$ cat src/rtl/serial_adder.sv
// rtl/serial_adder.sv - bit-serial WIDTH-bit adder, one full-adder cell, LSB first
// Optional subtract mode: define SERIAL_ADDER_SUB_EN to add the sub port.

module serial_adder #(
  parameter int WIDTH = 8
) (
  input  logic             clk,
  input  logic             rst_n,
  input  logic             start,
  input  logic [WIDTH-1:0] a,
  input  logic [WIDTH-1:0] b,
  input  logic             cin,
`ifdef SERIAL_ADDER_SUB_EN
  input  logic             sub,
`endif
  output logic             busy,
  output logic             done,
  output logic [WIDTH-1:0] sum,
  output logic             cout
);

  localparam int CW = (WIDTH > 1) ? $clog2(WIDTH) : 1;
  localparam logic [CW-1:0] LAST_BIT = CW'(WIDTH - 1);

  typedef enum logic [1:0] {IDLE, RUN, DONE} state_t;

  state_t           state;
  state_t           state_next;
  logic [WIDTH-1:0] a_sh;
  logic [WIDTH-1:0] b_sh;
  logic [WIDTH-1:0] sum_sh;
  logic [WIDTH-1:0] sum_sh_next;
  logic [CW-1:0]    count;
  logic             carry;
  logic             carry_next;
  logic             bit_sum;
  logic             last;
  logic             b_inv;
  logic             carry_load;

  // Subtraction is a + ~b + 1; cin is ignored when sub is requested.
`ifdef SERIAL_ADDER_SUB_EN
  assign b_inv      = sub;
  assign carry_load = sub | cin;
`else
  assign b_inv      = 1'b0;
  assign carry_load = cin;
`endif

  assign last       = (state == RUN) && (count == LAST_BIT);
  assign bit_sum    = a_sh[0] ^ b_sh[0] ^ carry;
  assign carry_next = (a_sh[0] & b_sh[0]) | (a_sh[0] & carry) | (b_sh[0] & carry);

  always_comb begin
    sum_sh_next            = sum_sh >> 1;
    sum_sh_next[WIDTH-1]   = bit_sum;
  end

  always_ff @(posedge clk) begin
    if (!rst_n) begin
      state <= IDLE;
    end else begin
      state <= state_next;
    end
  end

  always_comb begin
    state_next = state;
    case (state)
      IDLE:    if (start) state_next = RUN;
      RUN:     if (last) state_next = DONE;
      DONE:    state_next = IDLE;
      default: state_next = IDLE;
    endcase
  end

  always_ff @(posedge clk) begin
    if (!rst_n) begin
      a_sh   <= '0;
      b_sh   <= '0;
      sum_sh <= '0;
      carry  <= 1'b0;
      count  <= '0;
      sum    <= '0;
      cout   <= 1'b0;
    end else begin
      case (state)
        IDLE: begin
          if (start) begin
            a_sh   <= a;
            b_sh   <= b ^ {WIDTH{b_inv}};
            carry  <= carry_load;
            sum_sh <= '0;
            count  <= '0;
          end
        end
        RUN: begin
          a_sh   <= a_sh >> 1;
          b_sh   <= b_sh >> 1;
          sum_sh <= sum_sh_next;
          carry  <= carry_next;
          count  <= count + 1'b1;
          // Results are published only on the final bit so sum/cout stay stable otherwise.
          if (last) begin
            sum  <= sum_sh_next;
            cout <= carry_next;
          end
        end
        default: ;
      endcase
    end
  end

  assign busy = (state != IDLE);
  assign done = (state == DONE);

endmodule
$ cat config.mk
export PLATFORM = ihp-sg13g2
export DESIGN_NAME = serial_adder
export DESIGN_NICKNAME = d
export VERILOG_FILES = /design/src/rtl/serial_adder.sv
export SDC_FILE = /design/constraint.sdc
export NUM_CORES = 1
export LEC_CHECK = 0
export BUFFER_PORTS_ARGS = -buffer_cell sg13g2_buf_2
export CAP_MARGIN = 10
export CORE_MARGIN = 20
export CORE_UTILIZATION = 56
export CTS_CLUSTER_SIZE = 6
export DETAILED_ROUTE_END_ITERATION = 8
export GPL_TIMING_DRIVEN = 0
export HOLD_SLACK_MARGIN = 0.02
export PLACE_DENSITY = 0.81
export SYNTH_ARGS = -nofsm -noshare
export SYNTH_HDL_FRONTEND = slang
export SYNTH_SLANG_ARGS = --single-unit
$ cat constraint.sdc
create_clock -name clk -period 1.4 [get_ports clk]
set_clock_uncertainty 0.05 [all_clocks]
set_input_delay 0.21 -clock clk [delete_from_list [all_inputs] [get_ports clk]]
set_output_delay 0.21 -clock clk [all_outputs]
set_load 0.005 [all_outputs]
==> metrics.md, run 1 <==
| Metric | Value |
|---|---|
| Status | complete, no violations |
| Hold-fix buffers, CTS | 0 |
| Hold Path Origin | rst_n |
| Worst r2r dst | state[0] |
| Syn Inst Count | around 170 |
| Setup TNS Final | 0 ns |
| RSZ-0062 raised after global routing | false |
| Vias | 1365 |
| Die area | 14070 um2 |
| RD Place Congestion | 0.5018 |
| Unique masters post-synth | 23 |
| Filler cells | 271 |
| Crit path from | state[0] |
| GR Util All Layers | between 5 and 6% |
| Worst-skew pair later-pin latency | about 0.22 ns |
| Port buffer count | 29 |
| Pin count of the biggest net entering global routing | 9 |
| Final-report max-slew violation count | 0 |
| CTS tree | done |
| Synthesis warning total | 1 |
| Hold path cells | 2 |
| Number of global-route vias before repair | 1491 |
| Detailed Route WL | 5.605 mm |
| Switching Share | ~15% |
| Top Ports | 31 |
| Clock Path Buffers | 2 |
| CTS sink cnt | 38 |
| Clk slew on worst S/H paths | 0.04 ns |
| Hold Crit Class | primary input to register |
| Crit. End Element | register |
| Post-synthesis sequential area ratio | 53.78% |
| Least-Margin Pin Slew | 0.3567 ns |
| Psw | 335.4 uW |
| Critical path class | register to register |
| # diodes | 0 |
| First-pass DRT Iterations | 4 |
| Multi-input logic area | 1439 um2 |
| # setup viols final | 0 |
| Area Overhead vs Synth | 24.00% |
| Hold Path Sink | b_sh[1] |
| Main synth FF type | dfrbpq_1 |
| Dpl ws | -0.1421 ns |
| Max Freq | roughly 760 MHz |
| Overflow left after global routing | 0 |
| Final worst slack | 0.08066 ns |
| Die Ht | between 100 and 150 um |
| Period utilisation layout | 94.24% |
| Min Tclk post-route | 1.319 ns |
| H-tree lvl count | 3 |
| WP data arrival | 1.38 ns |
| Clock Power Share | ~22% |
| Initial Util | 58.53% |
| Synthesis-stage register bit count | 38 |
| CTS root buffer | buf_4 |
| Antenna Nets Post-Route | 0 |
| Flop-to-flop setup slack | 0.08 ns |
| Post-Syn Area | 3462 um2 |
| Max-fanout violation count | 0 |
| Power Internal | 1871 uW |
| Layout Cells excl Fill | 265 |
| Detail Placement HPWL | ~4.2 mm |
| Reg2reg start | state[0] |
| Startpoint types | register |
| Post-placement cell count | 244 |
| VDD IR max | 4099 uV |
| Reg2Reg Depth | 12 |
| Flip-flop and latch area | 1863 um2 |
| # rows | 20 |
| Num tapcells | 0 |
| Comb pwr share | 9.0% |
| Worst EP required | 1.46 ns |
| Die W | 118.6 um |
| DR WL/cell | ~21 um |
| Seq pwr share | 69.4% |
| P_leak | about 0.13 uW |
| # DRC | 0 |
| Final number of hold-violating endpoints | 0 |
| Avg Inst Size Synth | between 20 and 25 um2 |
| Core Area | 5915 um2 |
| Initial antenna violation count | 0 |
| Vias per inst | around 5 |
| Relative slew margins | 85.77% |
| Max_cap viols | 0 |
| CTS Buf Count | 9 |
| Fin nets | 285 |
| Fraction of layout cells with a size suffix above 1 | between 10% and 20% |
| CP max FO | 8 |
| PwrDens | 514.1 nW/um2 |
| First-pass GRT wire length | 9.172 mm |
| Most frequent cells in the layout | 38 x mux2_1, 38 x tiehi, 37 x dfrbpq_1 |
| DRT iter0 DRCs | 74 |
## how the worst max path moves through the flow
| stage | end | cells after the start | slack, ns |
|---|---|---|---|
| floorplan | sum[1] | 6 | 0.39 |
| global placement | a_sh[0] | 6 | 0.30 |
| detailed placement | a_sh[6] | 8 | -0.14 |
| CTS | cout | 8 | 0.05 |
| global route | state[0] | 12 | 0.003 |
| finish | state[0] | 12 | 0.08 |
## worst max-delay path: stages, from the launching register on
cell,delay [ns]
dfrbpq_2,0.20
buf_8,0.07
buf_4,0.10
nand4_1,0.15
buf_1,0.11
buf_1,0.07
buf_1,0.07
buf_1,0.06
buf_1,0.06
buf_1,0.06
buf_1,0.06
buf_1,0.07
and3_1,0.08
## logic make-up after synthesis
family                 share of synthesized area, %
other                                        0.2097
AO/OA/AOI/OAI                                 5.020
flip-flops                                    53.78
XOR/XNOR                                     0.8387
AND/OR/NAND/NOR                               15.78
buffers and inverters                         4.455
multiplexers                                  19.92
## cells in the mapped netlist (2+ instances only)
| library cell | instances | share of area, % |
|---|---|---|
| a21oi_1 | 2 | 0.52 |
| a22oi_1 | 11 | 3.4 |
| and2_1 | 27 | 7.1 |
| buf_1 | 5 | 1.0 |
| buf_2 | 2 | 0.52 |
| buf_8 | 4 | 2.7 |
| dfrbpq_1 | 38 | 54 |
| mux2_1 | 38 | 20 |
| nand2_1 | 4 | 0.84 |
| nand3b_1 | 2 | 0.73 |
| nor2_1 | 5 | 1.0 |
| nor2_2 | 3 | 0.94 |
| nor2b_1 | 12 | 3.1 |
| o21ai_1 | 4 | 1.0 |
| or2_1 | 2 | 0.52 |
| xnor2_1 | 2 | 0.84 |
## per-layer routing
metal   vias up  part of all wire, %  wire length [um]  GRT usage [%]
Metal3       20                   42              2350          8.822
Metal2      583                   57              3190          15.89
Metal5        -                    0                 0              0
Metal1      762                    -                 -              -
Metal4        0                  1.2                65              0
## registers in the layout, indices dropped and copies added (netlist names)
| register | flops |
|---|---|
| a_sh | 8 |
| b_sh | 8 |
| sum | 8 |
| sum_sh | 7 |
| count | 3 |
| state | 2 |
| carry | 1 |
| cout | 1 |
## stage by stage
step / cell area, um2 / util (%) / power (uW) / hold slack [ns]
after floorplan: 3730 / - / 1692 / 0.2298
after global placement: 3993 / 67.52 / 1733 / 0.2376
after detailed placement: 4066 / 68.74 / 1742 / 0.2369
after CTS: 4277 / 72.30 / 2223 / 0.09964
after global routing: 4293 / 72.58 / 2284 / 0.08434
final: 4293 / 72.58 / 2207 / 0.1061
## power groups by stage
stage | registers, uW | clock network [uW] | logic (uW)
after floorplan | 1540 | 0 | 148
after global placement | 1550 | 0 | 186
after detailed placement | 1550 | 0 | 193
after CTS | 1530 | 494 | 198
after global routing | 1530 | 532 | 218
final | 1530 | 476 | 199
## area by class of cell
type / instances / share of cell area (%)
flip-flops and latches: 38 / 43.41
plain buffers: 11 / 3.466
tie cells: 38 / 6.424
repair buffers: 49 / 9.763
clock inverters: 2 / 0.2536
clock buffers: 9 / 3.043
inverters: 1 / 0.1268
multi-input cells: 117 / 33.52
## what timing repair did
action | 4_1_cts | 5_1_grt
setup buffers | 9 | 1
gates resized for setup | 2 | 3
setup endpoints to repair | 15 | 13
gates cloned | 0 | 0
pin swaps | 2 | 1
Power figures use the tool's default switching activity.
==> run 2: changes to the inputs <==
--- a/config.mk
+++ b/config.mk
@@ -14,6 +14,7 @@
 export GPL_TIMING_DRIVEN = 0
 export HOLD_SLACK_MARGIN = 0.02
 export PLACE_DENSITY = 0.81
+export RECOVER_POWER = 50
 export SYNTH_ARGS = -nofsm -noshare
 export SYNTH_HDL_FRONTEND = slang
 export SYNTH_SLANG_ARGS = --single-unit
==> metrics.md, run 2 (synthesis results as in run 1) <==
| Metric | Value |
|---|---|
| Gr busiest metal | Metal2 |
| First-pass GRT wire length | around 9.2 mm |
| Fraction of layout cells with a size suffix above 1 | 14.72% |
| Number of global-route vias before repair | ~1.5k |
| # diodes | 0 |
| GR Util All Layers | 5.943% |
| Antenna Nets Post-Route | 0 |
| # setup viols final | 0 |
| Clock Power Share | 21.5% |
| Die W | approximately 120 um |
| Worst EP required | 1.45 ns |
| Status | complete, no violations |
| Num tapcells | 0 |
| Crit. End Element | register |
| Least-Margin Pin Slew | 0.3449 ns |
| Critical path class | register to register |
| Metal2 Track Usage GR | 15.89% |
| Dpl ws | -0.1421 ns |
| Comb pwr share | 8.9% |
| Fin nets | 285 |
| GR Layer Usage Metal3 | 8.822% |
| Final worst slack | 0.08491 ns |
| Startpoint types | register |
| Initial Util | 58.53% |
| P_leak | ~0.13 uW |
| Area Overhead vs Synth | 23.32% |
| Slowest stage cell, crit path | dfrbpq_2 |
| Die area | 14070 um2 |
| Most frequent cells in the layout | 38 x mux2_1, 38 x tiehi, 37 x dfrbpq_1 |
| Seq pwr share | a little over two thirds |
| CTS tree | done |
| First-pass DRT Iterations | 4 |
| Hold-fix buffers, CTS | 0 |
| Switching Share | 15.06% |
| Worst-skew pair later-pin latency | 0.22 ns |
| VDD IR max | approximately 3500 uV |
| RD Place Congestion | 0.5018 |
| CTS sink cnt | 38 |
| Max-fanout violation count | 0 |
| Die Ht | 118.6 um |
| RSZ-0062 raised after global routing | false |
| Multi-input logic area | 1435 um2 |
| Core Area | 5915 um2 |
| Port buffer count | 29 |
| Filler cells | ~280 |
| Vias | 1356 |
| CP peak stage delay | roughly 0.20 ns |
| Metal4 GRT Util | 0% |
| H-tree lvl count | 3 |
| Crit path cell chain | buf_8, buf_4, nand4_1, buf_1, buf_1, buf_1, buf_1, buf_1, buf_1, buf_1, buf_1, and3_1 |
| Setup TNS Final | 0 ns |
| Clk slew on worst S/H paths | 0.04 ns |
| Hold Crit Class | primary input to register |
| Flop-to-flop setup slack | roughly 0.085 ns |
| Flip-flop and latch area | 1863 um2 |
| # rows | 20 |
| CP max FO | 8 |
| WP data arrival | 1.37 ns |
| DRT iter0 DRCs | 65 |
| Min Tclk post-route | 1.315 ns |
| DR WL/cell | 21.09 um |
| CTS root buffer | buf_4 |
| Vias per inst | 5.117 |
| Biggest regs | a_sh: 8 flops, b_sh: 8 flops, sum: 8 flops |
| Final-report max-slew violation count | 0 |
| Delay-heaviest family, CP | buffers and inverters |
| Power Internal | about 1900 uW |
| Max Freq | 760.4 MHz |
| Crit path buffers/inverters | 10 |
| Psw | 331.7 uW |
| Top Ports | 31 |
| Detail Placement HPWL | 4.198 mm |
| CTS Buf Count | 9 |
| Final number of hold-violating endpoints | 0 |
| PwrDens | 515.9 nW/um2 |
| Initial antenna violation count | 0 |
| Period utilisation layout | between 90% and 100% |
| Pin count of the biggest net entering global routing | 9 |
| Clock Path Buffers | 2 |
| # DRC | 0 |
| Overflow left after global routing | 0 |
| Crit path top cell by count | buf_1 |
| Detailed Route WL | 5.588 mm |
| Max_cap viols | 0 |
| Relative slew margins | 86.24% |
[run 2: cell count changes in the layout (fill, tap and decap cells not counted)]
cell	change
buf_1	+11
nor2_1	+1
buf_2	-11
nor2_2	-1
[run 2: per-layer routing]
layer	vias up	routed length (um)
Metal5	-	0
Metal4	0	124
Metal3	21	2346
Metal2	574	3116
Metal1	761	-
[run 2: timing repair]
| action | in CTS | in global routing |
|---|---|---|
| setup buffers | 9 | 1 |
| gates cloned | 0 | 0 |
| setup endpoints to repair | 15 | 13 |
| pin swaps | 2 | 1 |
| resized for setup | 2 | 3 |
[run 2: per-stage QoR]
step	hold slack (ns)	instances	instance area, um2	power [uW]	util (%)
after floorplan	0.2298	205	3730	1692	-
after global placement	0.2376	234	3993	1733	67.52
after detailed placement	0.2369	244	4066	1742	68.74
after CTS	0.09964	264	4277	2223	72.30
after global routing	0.08434	265	4269	2283	72.18
final	0.1095	265	4269	2203	72.18
[run 2: final timing paths]
path	startpoint	cells past startpoint	endpoint
worst min register to register	sum[7]	2	sum[7]
worst max-delay path	state[0]	12	state[0]
worst min-delay path	rst_n	2	b_sh[1]
worst max register to register	state[0]	12	state[0]
[run 2: power groups by stage]
stage | Sequential (uW) | Combinational [uW] | Clock [uW]
after floorplan | 1540 | 148 | 0
after global placement | 1550 | 186 | 0
after detailed placement | 1550 | 193 | 0
after CTS | 1530 | 198 | 494
after global routing | 1530 | 217 | 532
final | 1530 | 197 | 473
[run 2: cell type report]
class / count / share of cell area [%]
sequential: 38 / 43.65
multi-input combinational: 117 / 33.62
inverter: 1 / 0.1275
clock inverter: 2 / 0.2550
timing repair buffer: 49 / 9.392
clock buffer: 9 / 3.060
tie: 38 / 6.460
buffer: 11 / 3.442
==> run 3: changes to the inputs <==
--- a/config.mk
+++ b/config.mk
@@ -5,12 +5,12 @@
 export SDC_FILE = /design/constraint.sdc
 export NUM_CORES = 1
 export LEC_CHECK = 0
-export BUFFER_PORTS_ARGS = -buffer_cell sg13g2_buf_2
 export CAP_MARGIN = 10
 export CORE_MARGIN = 20
-export CORE_UTILIZATION = 56
+export CORE_UTILIZATION = 61
 export CTS_CLUSTER_SIZE = 6
 export DETAILED_ROUTE_END_ITERATION = 8
+export DONT_BUFFER_PORTS = 1
 export GPL_TIMING_DRIVEN = 0
 export HOLD_SLACK_MARGIN = 0.02
 export PLACE_DENSITY = 0.81
@@ -18,3 +18,4 @@
 export SYNTH_ARGS = -nofsm -noshare
 export SYNTH_HDL_FRONTEND = slang
 export SYNTH_SLANG_ARGS = --single-unit
+export TNS_END_PERCENT = 1
==> metrics.md, run 3 (synthesis results as in run 1) <==
| Metric | Value |
|---|---|
| RD Place Congestion | around 0.52 |
| Worst r2r dst | sum[0] |
| PwrDens | 552.8 nW/um2 |
| Die W | 115.3 um |
| Vias per inst | 5.469 |
| CTS Buf Count | 9 |
| VDD IR max | 5398 uV |
| Slowest stage cell, crit path | dfrbpq_1 |
| Clk slew on worst S/H paths | around 0.040 ns |
| Biggest regs | a_sh: 8 flops, b_sh: 8 flops, sum: 8 flops |
| DRT iter0 DRCs | 49 |
| Post-layout power | 2193 uW |
| Relative slew margins | between 80 and 90% |
| CTS root buffer | buf_4 |
| Final-report max-slew violation count | 0 |
| Crit path cell chain | buf_8, buf_2, nand4_1, nor2_2, buf_8, buf_4, mux2_1, and2_1 |
| Initial antenna violation count | 0 |
| CP peak stage delay | 0.21 ns |
| Period utilisation layout | 94.12% |
| Die Ht | 115.3 um |
| Hold-fix buffers, CTS | 0 |
| Area Overhead vs Synth | 14.62% |
| Setup TNS Final | 0 ns |
| Clock Path Buffers | 2 |
| Metal4 WL | 55 um |
| Metal3 wire len | 2.263 mm |
| Metal2 Routed Length | 3.172 mm |
| Overflow left after global routing | 0 |
| CTS sink cnt | 38 |
| First-pass DRT Iterations | 3 |
| H-tree lvl count | 3 |
| First-pass GRT wire length | between 8 and 9 mm |
| Reg2reg start | state[0] |
| Most frequent cells in the layout | 38 x mux2_1, 38 x dfrbpq_1, 38 x tiehi |
| WP data arrival | roughly 1.4 ns |
| # diodes | 0 |
| Crit. End Element | register |
| Number of global-route vias before repair | about 1.3k |
| Startpoint types | register |
| Hold Crit Class | primary input to register |
| # DRC | 0 |
| Initial Util | 64.37% |
| Detailed Route WL | 5.491 mm |
| Status | complete, no violations |
| Worst EP required | 1.46 ns |
| Reg2Reg Depth | 8 |
| Max Freq | 758.9 MHz |
| Max_cap viols | 0 |
| P_leak | 0.1125 uW |
| Detail Placement HPWL | about 4.3 mm |
| CP max FO | 8 |
| Pin count of the biggest net entering global routing | 9 |
| Crit path from | state[0] |
| Worst-skew pair later-pin latency | 0.22 ns |
| CTS tree | done |
| Hold Path Sink | b_sh[0] |
| Core Area | 5378 um2 |
| Vias | 1247 |
| # rows | 19 |
| Min Tclk post-route | 1.318 ns |
| Max-fanout violation count | 0 |
| # setup viols final | 0 |
| GR Util All Layers | under 10% |
| Crit path top cell by count | buf_8 |
| Final number of hold-violating endpoints | 0 |
| Least-Margin Pin Slew | around 0.31 ns |
| Flop-to-flop setup slack | 0.08 ns |
| Port buffer count | 0 |
| Critical path class | register to register |
| Antenna Nets Post-Route | 0 |
| Num tapcells | 0 |
| Hold Path Origin | rst_n |
| RSZ-0062 raised after global routing | false |
| Fin nets | between 200 and 250 |
| Die area | approximately 13000 um2 |
| DR WL/cell | 24.08 um |
| Fraction of layout cells with a size suffix above 1 | 8.772% |
| Top Ports | 31 |
| Hold path cells | 2 |
==> run 3: changes by cell type in the layout (fill, tap and decap cells not counted), sizes merged <==
cell	previous run	this run
buf	69	32
==> run 3: how the worst max path moves through the flow <==
stage | end | depth (start not counted) | slack, ns
after detailed placement | a_sh[2] | 8 | -0.14
after floorplan | sum[1] | 6 | 0.39
after global placement | a_sh[0] | 6 | 0.32
after global routing | a_sh[2] | 8 | 0.01
final | sum[0] | 8 | 0.08
after CTS | a_sh[2] | 7 | 0.03
==> run 3: what timing repair did <==
item,in CTS,in global routing
gates resized for setup,2,2
setup endpoints to repair,14,12
setup buffers,1,1
pin swaps,2,0
==> run 3: report_power, final <==
| part | internal, uW | switching, uW | total [uW] |
|---|---|---|---|
| combinational | 102 | 78.9 | 181 |
| clock | 240 | 241 | 480 |
| sequential | 1510 | 17.2 | 1530 |
| total | 1860 | 337 | 2190 |
==> run 3: per-layer routing <==
layer	global-route usage, %	vias up	share of wire, %
Metal5	0	-	0
Metal4	0	0	1.0
Metal3	8.898	12	41
Metal2	15.92	547	58
Metal1	-	688	-
==> run 3: through the flow <==
stage                     hold slack (ns)  cells  area, um2  worst slack [ns]  util, %
after floorplan                    0.2298    205       3730            0.3911        -
after global placement             0.2608    205       3730            0.3176    69.37
after detailed placement           0.2635    215       3803           -0.1367    70.72
after CTS                          0.1028    227       3955           0.02674    73.55
after global routing              0.09516    228       3968           0.01337    73.79
final                              0.1095    228       3968           0.08238    73.79
==> run 3: area by class of cell <==
class                   count  area (um2)
inverters                   1       5.443
multi-input cells         117        1439
clock buffers               9       130.6
flip-flops and latches     38        1862
plain buffers              11       147.0
fillers                   232        1410
tie cells                  38       275.8
repair buffers             12       97.98
clock inverters             2       10.89
==> run 3: worst max-delay path: cells and delay by family, from the launching register on <==
family,cells,cell delay (ns)
multiplexers,1,0.17
AND/OR/NAND/NOR,3,0.35
buffers and inverters,4,0.43
flip-flops,1,0.21
